==> src/rtl/can_pkg.sv <==
// CAN shared definitions: field lengths, CRC-15 polynomial and the
// transmitter state enum. CAN_TX_EXT_ID_EN adds the extended-ID states.
package can_pkg;

    localparam int CAN_BASE_ID_LEN = 11;
    localparam int CAN_EXT_ID_LEN  = 18;
    localparam int CAN_DLC_LEN     = 4;
    localparam int CAN_CRC_LEN     = 15;
    localparam int CAN_EOF_LEN     = 7;

    localparam logic [14:0] CAN_CRC_POLY = 15'h4599;

    typedef enum logic [4:0] {
        TX_IDLE,
        TX_SOF_WAIT,
        TX_SOF,
        TX_BASE_ID,
        TX_SRR_RTR,
        TX_IDE,
`ifdef CAN_TX_EXT_ID_EN
        TX_EXT_ID,
        TX_RTR,
        TX_R1,
`endif
        TX_R0,
        TX_DLC,
        TX_DATA,
        TX_CRC,
        TX_CRC_DEL,
        TX_ACK,
        TX_ACK_DEL,
        TX_EOF,
        TX_IFS
    } can_tx_state_e;

endpackage

==> src/rtl/can_frame_tx_if.sv <==
// Frame request / status bundle of the CAN transmitter.
// master: requester (start, ident, ide, rtr, dlc, data); slave: transmitter.
interface can_frame_tx_if;

    logic        start;
    logic [28:0] ident;
    logic        ide;
    logic        rtr;
    logic [3:0]  dlc;
    logic [63:0] data;
    logic        busy;
    logic        done;
    logic        arb_lost;
    logic        bit_err;
    logic        ack_err;

    modport master (
        output start, ident, ide, rtr, dlc, data,
        input  busy, done, arb_lost, bit_err, ack_err
    );

    modport slave (
        input  start, ident, ide, rtr, dlc, data,
        output busy, done, arb_lost, bit_err, ack_err
    );

endinterface

==> src/rtl/can_crc15.sv <==
// Serial CAN CRC-15 register, MSB-first, initial value 0.
// Ports: clk, rst, clear (sync zero), shift/din (one bit in), crc[14:0].
module can_crc15
    import can_pkg::*;
(
    input  logic        clk,
    input  logic        rst,
    input  logic        clear,
    input  logic        shift,
    input  logic        din,
    output logic [14:0] crc
);

    always_ff @(posedge clk or posedge rst) begin
        if (rst) begin
            crc <= '0;
        end else if (clear) begin
            crc <= '0;
        end else if (shift) begin
            crc <= {crc[13:0], 1'b0} ^
                   ((din ^ crc[14]) ? CAN_CRC_POLY : 15'd0);
        end
    end

endmodule

==> src/rtl/can_frame_tx.sv <==
// CAN 2.0 frame transmitter: stuffing, CRC-15, arbitration/ACK/bit monitor.
// Ports: clk, rst, en (bit strobe), rx, tx, bus (request/status). Macro CAN_TX_EXT_ID_EN.
module can_frame_tx
    import can_pkg::*;
#(
    parameter int STUFF_LEN = 5,
    parameter int IFS_BITS  = 3
) (
    input  logic          clk,
    input  logic          rst,
    input  logic          en,
    input  logic          rx,
    output logic          tx,
    can_frame_tx_if.slave bus
);

    localparam int RUN_W = $clog2(STUFF_LEN + 1);
`ifdef CAN_TX_EXT_ID_EN
    localparam int ID_W = CAN_BASE_ID_LEN + CAN_EXT_ID_LEN;
`else
    localparam int ID_W = CAN_BASE_ID_LEN;
`endif
    localparam int IDX_W = $clog2(ID_W);

    can_tx_state_e    state, nxt_state;
    logic [6:0]       cnt, nxt_cnt, c1;
    logic [RUN_W-1:0] run;
    logic             stuff_q, armed;
    logic             nxt_bit, last;
    logic [ID_W-1:0]  id_q;
    logic             rtr_q;
    logic [3:0]       dlc_q, nbytes;
    logic [63:0]      data_q;
    logic [14:0]      crc;
    logic             crc_shift;
    logic             in_stuff, need_stuff;
    logic             arb_field, monitored;
    logic             arb_hit, ack_hit, bit_hit, abort;
`ifdef CAN_TX_EXT_ID_EN
    logic             ext_q;
`else
    localparam logic  ext_q = 1'b0;
`endif

    assign c1 = cnt + 7'd1;

    // Next field bit, as if no stuff bit were pending.
    always_comb begin
        nxt_state = state;
        nxt_cnt   = c1;
        nxt_bit   = 1'b1;
        last      = 1'b0;
        unique case (state)
            TX_SOF_WAIT: begin
                nxt_state = TX_SOF;
                nxt_cnt   = '0;
                nxt_bit   = 1'b0;
            end
            TX_SOF: begin
                nxt_state = TX_BASE_ID;
                nxt_cnt   = '0;
                nxt_bit   = id_q[ID_W-1];
            end
            TX_BASE_ID: begin
                if (cnt == 7'(CAN_BASE_ID_LEN - 1)) begin
                    nxt_state = TX_SRR_RTR;
                    nxt_cnt   = '0;
                    // SRR is recessive in extended frames
                    nxt_bit   = ext_q | rtr_q;
                end else begin
                    nxt_bit = id_q[IDX_W'(ID_W - 1) - c1[IDX_W-1:0]];
                end
            end
            TX_SRR_RTR: begin
                nxt_state = TX_IDE;
                nxt_cnt   = '0;
                nxt_bit   = ext_q;
            end
            TX_IDE: begin
                nxt_cnt   = '0;
                nxt_state = TX_R0;
                nxt_bit   = 1'b0;
`ifdef CAN_TX_EXT_ID_EN
                if (ext_q) begin
                    nxt_state = TX_EXT_ID;
                    nxt_bit   = id_q[CAN_EXT_ID_LEN-1];
                end
            end
            TX_EXT_ID: begin
                if (cnt == 7'(CAN_EXT_ID_LEN - 1)) begin
                    nxt_state = TX_RTR;
                    nxt_cnt   = '0;
                    nxt_bit   = rtr_q;
                end else begin
                    nxt_bit = id_q[IDX_W'(CAN_EXT_ID_LEN - 1) - c1[IDX_W-1:0]];
                end
            end
            TX_RTR: begin
                nxt_state = TX_R1;
                nxt_cnt   = '0;
                nxt_bit   = 1'b0;
            end
            TX_R1: begin
                nxt_state = TX_R0;
                nxt_cnt   = '0;
                nxt_bit   = 1'b0;
`endif
            end
            TX_R0: begin
                nxt_state = TX_DLC;
                nxt_cnt   = '0;
                nxt_bit   = dlc_q[3];
            end
            TX_DLC: begin
                if (cnt == 7'(CAN_DLC_LEN - 1)) begin
                    nxt_cnt = '0;
                    if (nbytes != 4'd0) begin
                        nxt_state = TX_DATA;
                        nxt_bit   = data_q[63];
                    end else begin
                        nxt_state = TX_CRC;
                        nxt_bit   = crc[14];
                    end
                end else begin
                    nxt_bit = dlc_q[2'd3 - c1[1:0]];
                end
            end
            TX_DATA: begin
                if (c1 == {nbytes, 3'b000}) begin
                    nxt_state = TX_CRC;
                    nxt_cnt   = '0;
                    nxt_bit   = crc[14];
                end else begin
                    nxt_bit = data_q[~c1[5:0]];
                end
            end
            TX_CRC: begin
                if (cnt == 7'(CAN_CRC_LEN - 1)) begin
                    nxt_state = TX_CRC_DEL;
                    nxt_cnt   = '0;
                end else begin
                    nxt_bit = crc[4'd14 - c1[3:0]];
                end
            end
            TX_CRC_DEL: nxt_state = TX_ACK;
            TX_ACK:     nxt_state = TX_ACK_DEL;
            TX_ACK_DEL: begin
                nxt_state = TX_EOF;
                nxt_cnt   = '0;
            end
            TX_EOF: begin
                if (cnt == 7'(CAN_EOF_LEN - 1)) begin
                    nxt_state = TX_IFS;
                    nxt_cnt   = '0;
                end
            end
            TX_IFS: last = (cnt == 7'(IFS_BITS - 1));
            default: nxt_cnt = cnt;
        endcase
    end

    // The last CRC bit is never followed by a stuff bit.
    assign in_stuff   = state inside {[TX_SOF:TX_CRC]};
    assign need_stuff = in_stuff && (run == RUN_W'(STUFF_LEN)) &&
                        !(state == TX_CRC && cnt == 7'(CAN_CRC_LEN - 1));

`ifdef CAN_TX_EXT_ID_EN
    assign arb_field = state inside {TX_BASE_ID, TX_SRR_RTR, TX_IDE,
                                     TX_EXT_ID, TX_RTR};
`else
    assign arb_field = state inside {TX_BASE_ID, TX_SRR_RTR, TX_IDE};
`endif
    assign monitored = !(state inside {TX_IDLE, TX_SOF_WAIT, TX_ACK_DEL,
                                       TX_EOF, TX_IFS});

    assign arb_hit = en && arb_field && !stuff_q && tx && !rx;
    assign ack_hit = en && state == TX_ACK && rx;
    assign bit_hit = en && monitored && state != TX_ACK && !arb_hit &&
                     (rx != tx);
    assign abort   = arb_hit | ack_hit | bit_hit;

    // Stuff bits and everything from the CRC field on stay out of the CRC.
    assign crc_shift = en && !abort && !need_stuff && !last &&
                       (nxt_state inside {[TX_SOF:TX_DATA]});

    can_crc15 u_crc (
        .clk   (clk),
        .rst   (rst),
        .clear (state == TX_IDLE),
        .shift (crc_shift),
        .din   (nxt_bit),
        .crc   (crc)
    );

    always_ff @(posedge clk or posedge rst) begin
        if (rst) begin
            state        <= TX_IDLE;
            cnt          <= '0;
            run          <= '0;
            stuff_q      <= 1'b0;
            armed        <= 1'b0;
            tx           <= 1'b1;
            id_q         <= '0;
            rtr_q        <= 1'b0;
            dlc_q        <= '0;
            nbytes       <= '0;
            data_q       <= '0;
            bus.busy     <= 1'b0;
            bus.done     <= 1'b0;
            bus.arb_lost <= 1'b0;
            bus.bit_err  <= 1'b0;
            bus.ack_err  <= 1'b0;
`ifdef CAN_TX_EXT_ID_EN
            ext_q        <= 1'b0;
`endif
        end else begin
            // armed blocks a start coincident with reset release
            armed        <= 1'b1;
            bus.done     <= 1'b0;
            bus.arb_lost <= 1'b0;
            bus.bit_err  <= 1'b0;
            bus.ack_err  <= 1'b0;
            if (state == TX_IDLE) begin
                if (armed && bus.start) begin
                    state    <= TX_SOF_WAIT;
                    cnt      <= '0;
                    run      <= '0;
                    stuff_q  <= 1'b0;
                    bus.busy <= 1'b1;
                    rtr_q    <= bus.rtr;
                    dlc_q    <= bus.dlc;
                    data_q   <= bus.data;
                    nbytes   <= bus.rtr ? 4'd0 :
                                (bus.dlc > 4'd8 ? 4'd8 : bus.dlc);
`ifdef CAN_TX_EXT_ID_EN
                    id_q     <= bus.ident;
                    ext_q    <= bus.ide;
`else
                    id_q     <= bus.ident[28:18];
`endif
                end
            end else if (en) begin
                if (abort) begin
                    state        <= TX_IDLE;
                    tx           <= 1'b1;
                    bus.busy     <= 1'b0;
                    stuff_q      <= 1'b0;
                    bus.arb_lost <= arb_hit;
                    bus.ack_err  <= ack_hit;
                    bus.bit_err  <= bit_hit;
                end else if (need_stuff) begin
                    tx      <= ~tx;
                    run     <= RUN_W'(1);
                    stuff_q <= 1'b1;
                end else if (last) begin
                    state    <= TX_IDLE;
                    tx       <= 1'b1;
                    bus.busy <= 1'b0;
                    bus.done <= 1'b1;
                end else begin
                    state   <= nxt_state;
                    cnt     <= nxt_cnt;
                    tx      <= nxt_bit;
                    stuff_q <= 1'b0;
                    run     <= (nxt_bit == tx) ? run + RUN_W'(1)
                                               : RUN_W'(1);
                end
            end
        end
    end

endmodule

==> src/flat_wrapper.sv <==
// flat-port wrapper written by rule: the top's interface ports become plain ports
module can_frame_tx_flat import can_pkg::*;
#(
    parameter int STUFF_LEN = 5,
    parameter int IFS_BITS  = 3
)
  (clk, rst, en, rx, tx, bus_start, bus_ident, bus_ide, bus_rtr, bus_dlc, bus_data, bus_busy, bus_done, bus_arb_lost, bus_bit_err, bus_ack_err);
  can_frame_tx_if bus_i ();
  input  logic clk;
  input  logic rst;
  input  logic en;
  input  logic rx;
  output logic tx;
  input wire logic [$bits(bus_i.start)-1:0] bus_start;
  input wire logic [$bits(bus_i.ident)-1:0] bus_ident;
  input wire logic [$bits(bus_i.ide)-1:0] bus_ide;
  input wire logic [$bits(bus_i.rtr)-1:0] bus_rtr;
  input wire logic [$bits(bus_i.dlc)-1:0] bus_dlc;
  input wire logic [$bits(bus_i.data)-1:0] bus_data;
  output wire logic [$bits(bus_i.busy)-1:0] bus_busy;
  output wire logic [$bits(bus_i.done)-1:0] bus_done;
  output wire logic [$bits(bus_i.arb_lost)-1:0] bus_arb_lost;
  output wire logic [$bits(bus_i.bit_err)-1:0] bus_bit_err;
  output wire logic [$bits(bus_i.ack_err)-1:0] bus_ack_err;
  assign bus_i.start = bus_start;
  assign bus_i.ident = bus_ident;
  assign bus_i.ide = bus_ide;
  assign bus_i.rtr = bus_rtr;
  assign bus_i.dlc = bus_dlc;
  assign bus_i.data = bus_data;
  assign bus_busy = bus_i.busy;
  assign bus_done = bus_i.done;
  assign bus_arb_lost = bus_i.arb_lost;
  assign bus_bit_err = bus_i.bit_err;
  assign bus_ack_err = bus_i.ack_err;
  can_frame_tx #(.STUFF_LEN(STUFF_LEN), .IFS_BITS(IFS_BITS)) u_core (.clk(clk), .rst(rst), .en(en), .rx(rx), .tx(tx), .bus(bus_i));
endmodule
==> config.mk <==
export PLATFORM = asap7
export DESIGN_NAME = can_frame_tx_flat
export DESIGN_NICKNAME = d
export VERILOG_FILES = /design/src/rtl/can_pkg.sv /design/src/rtl/can_frame_tx_if.sv /design/src/rtl/can_crc15.sv /design/src/rtl/can_frame_tx.sv /design/src/flat_wrapper.sv
export SDC_FILE = /design/constraint.sdc
export NUM_CORES = 1
export LEC_CHECK = 0
export BUFFER_PORTS_ARGS = -buffer_cell BUFx4_ASAP7_75t_R
export CORE_UTILIZATION = 35
export CORNER = BC
export DETAILED_ROUTE_END_ITERATION = 8
export GPL_ROUTABILITY_DRIVEN = 0
export PLACE_DENSITY_LB_ADDON = 0.05
export RECOVER_POWER = 100
export SYNTH_ARGS = -nofsm -noshare
export SYNTH_HDL_FRONTEND = slang
export SYNTH_HIERARCHICAL = 1
export SYNTH_MINIMUM_KEEP_SIZE = 0
export SYNTH_SLANG_ARGS = --single-unit
==> constraint.sdc <==
# times in ps, capacitances in fF
create_clock -name clk -period 375 [get_ports clk]
set_input_delay 18.75 -clock clk [delete_from_list [all_inputs] [get_ports clk]]
set_output_delay 18.75 -clock clk [all_outputs]
set_load 3 [all_outputs]
==> impl_results.md <==
* Slew margin rel. at 23.0%
* Chip Width at 19.8 um
* Synth Register Bits at between 100 and 150
* Drt total wl at between 2000 and 3000 um
* Most common cell after layout, fill and taps aside: BUFx2
* Startpoint types: flip-flop
* Tcrit/Tclk final at between 90% and 100%
* Mapped Cells at ~800
* Mean Syn Cell Area at 0.139 um^2
* Gr usage total at under 10%
* Row cnt at 65
* Post-synth top area cell: DFFASRHQNx1
* RSZ-0062 raised after global routing: no
* Syn-to-layout area delta at 33.9%
* DRC viols at 0
* Final Hold Slack at 5.58 ps
* WP data required at 423 ps
* Final setup viols at 0
* Synth unique cells at 51
* Post-route ant nets at 0
* Most frequent cells in the layout: BUFx2 (218), TIEHIx1 (123), DFFASRHQNx1 (122)
* Critical path endpoint category: flip-flop
* Cts repair resizes at 0
* Vias at roughly 9k
* Clock Path Buffers at 2
* CTS tree: done
* Port bufs at 90
* Final slew viol count at 0
* Top cell type's share of synthesized area at between 40% and 50%
* Number of global-route vias before repair at 8432
* Hold Fails Final Rpt at 0
* WP buf/inv at 3
* Crit-path cells: BUFx2, NAND2x2, OR3x1, INVx4, NAND3x2, BUFx6f, OR2x2, OA21x2
* First-pass GRT wire length at 4240 um
* Drt pass-1 iters at 4
* Clock Latency Late Sink at 64 ps
* Via/cell ratio at 6.41
* Largest net degree at the start of global routing at 79
* Status: complete, no violations
* Routed len/inst at 1.95 um
* Clk slew on worst S/H paths at 11 ps
* Slowest cell delay on critical path at 63 ps
* Clk sinks at 122
* Post-synthesis sequential area ratio at 41.7%
* Diodes inserted at 0
* Die H at 19.8 um
* Max Clk Rate at 2.72 GHz
* Setup Fix Bufs, Post-CTS at 0
* Hpwl dp at 1850 um
* Final #Nets at 1326
* Clk Tree Root Cell: BUFx4
* Yosys Warn Count at 34
* PD cells at 21600 nW/um^2
* Die area at between 300 and 400 um^2
* CP max-delay cell: DFFASRHQNx1
* Crit path DAT at 416 ps
* Synth area leaders: DFFASRHQNx1 (42%), OA21x2 (8.6%), NAND2x1 (7.3%)
* Max-Cap Viols at 0
* Hold_buf cts at 213
* Initial core utilization at around 36%
* Core ar. at 312 um^2
* GRT overflow at 0
* Share of layout cells above drive strength 1 at about 49%
* Hold Crit Class: in -> reg
* # fillers at 1764
* Period minus WS final at approximately 370 ps
* Crit Path Max Fanout at between 70 and 80
* Cell leakage power at between 80 and 90 nW
* VDD IR max at 4840 uV
* CTS H-tree depth at 4
* Setup TNS at 0 ps
* Tot Pwr at 3.20 mW
* Initial DRC count at 151
* CP delay by family, top: simple AND/OR/NAND/NOR gates
* Num CTS Buffers at 17
* Ports at 110
* Clk_skew at roughly 5 ps
* Setup CP Type: reg -> reg
* Post-Syn Area at 111 um^2
* Slew @ Worst Pin at between 200 and 250 ps
-- worst reg2reg max path: cells and delay by family, from the launching register on --
family                 cells  stage delay (ps)
buffers and inverters      3               79
DFF                        1               63
AOI/OAI and AO/OA          1               17
and+or+nand+nor            4              195
-- where the power goes --
part	total, mW	switching, mW	internal (mW)	leakage, nW
logic	1.71	0.796	0.910	63.6
clock network	0.569	0.222	0.348	4.77
registers	0.927	0.153	0.773	14.3
total	3.20	1.17	2.03	82.7
-- sequential cells by signal, indices dropped and copies added (netlist names) --
name and count:
u_core/id_q 11, u_core/tx 1, u_core/dlc_q 4, u_core/bus.done 1, u_core/bus.arb_lost 1, u_core/rtr_q 1
u_core/nbytes 4, u_core/data_q 64, u_core/run 3, u_core/u_crc/crc 15, u_core/bus.bit_err 1, u_core/stuff_q 1
u_core/cnt 7, u_core/state 5, u_core/bus.busy 1, u_core/bus.ack_err 1, u_core/armed 1
-- per-layer routing --
layer | vias up | routed length [um] | track usage [%]
M3 | 286 | 1320 | 17.4
M5 | 0 | 79 | 2.35
M2 | 4959 | 1130 | 19.7
M7 | - | 0 | 0
M1 | 3441 | - | -
M6 | 0 | 0 | 0
M4 | 61 | 130 | 2.15
-- cell usage after synthesis, drive strengths merged --
cell	count
DFFASRHQN	122
INV	97
NAND2	94
OA21	93
OR2	50
BUF	49
OA211	35
OR3	29
AO21	26
AND3	25
AND2	24
NOR2	20
OR4	18
AND4	17
XNOR2	14
AOI21	13
OAI22	10
AO221	8
OAI21	7
AO32	6
NOR3	6
XOR2	5
AOI211	4
AND5	3
AO211	3
AO222	3
NAND3	3
OA221	3
OR5	3
AO31	2
OA31	2
TIEHI	2
AO22	1
AOI22	1
-- through the flow --
step | area [um^2] | cells | util, % | setup WS [ps]
finish | 148 | 1364 | 47.6 | 7.38
global route | 148 | 1364 | 47.6 | 9.06
CTS | 149 | 1364 | 47.7 | 26.7
detailed placement | 128 | 1120 | 41.0 | 30.6
global placement | 128 | 1120 | 41.0 | 31.4
floorplan | 116 | 919 | - | 59.3
-- layout make-up --
class                   count  area [um^2]  share of cell area [%]
multi-input cells         528         55.8                    37.6
well taps                 130         3.79                    2.55
clock inverters             7        0.642                   0.432
repair buffers            333         27.6                    18.6
inverters                  97         4.39                    2.96
tie cells                 123         5.38                    3.62
clock buffers              24         4.56                    3.07
flip-flops and latches    122         46.2                    31.2
-- kinds of logic (layout without fill, tap and decap cells) --
family	Yosys count	after routing	synth area share [%]
other	2	123	0.0789
AO/OA/AOI/OAI	217	217	22.9
buffers and inverters	146	461	7.71
flip-flops	122	122	41.7
XOR/XNOR	19	19	2.80
AND/OR/NAND/NOR	292	292	24.8
-- final timing paths --
check                                              from                         endpoint  slack, ps  depth (start not counted)
min                                                  rx    u_core/bus.arb_lost$_DFF_PP0_          6                          5
max                         u_core/state[1]$_DFFE_PP0P_     u_core/data_q[9]$_DFFE_PP0P_          7                          8
min reg2reg                u_core/nbytes[3]$_DFFE_PP0P_     u_core/nbytes[3]$_DFFE_PP0P_         45                          1
max in group asynchronous                           rst    u_core/data_q[57]$_DFFE_PP0P_        168                          5
max reg2reg                 u_core/state[1]$_DFFE_PP0P_     u_core/data_q[9]$_DFFE_PP0P_          7                          8
min in group asynchronous                           rst  u_core/u_crc/crc[3]$_DFFE_PP0P_          8                          4
Power figures use the tool's default switching activity.
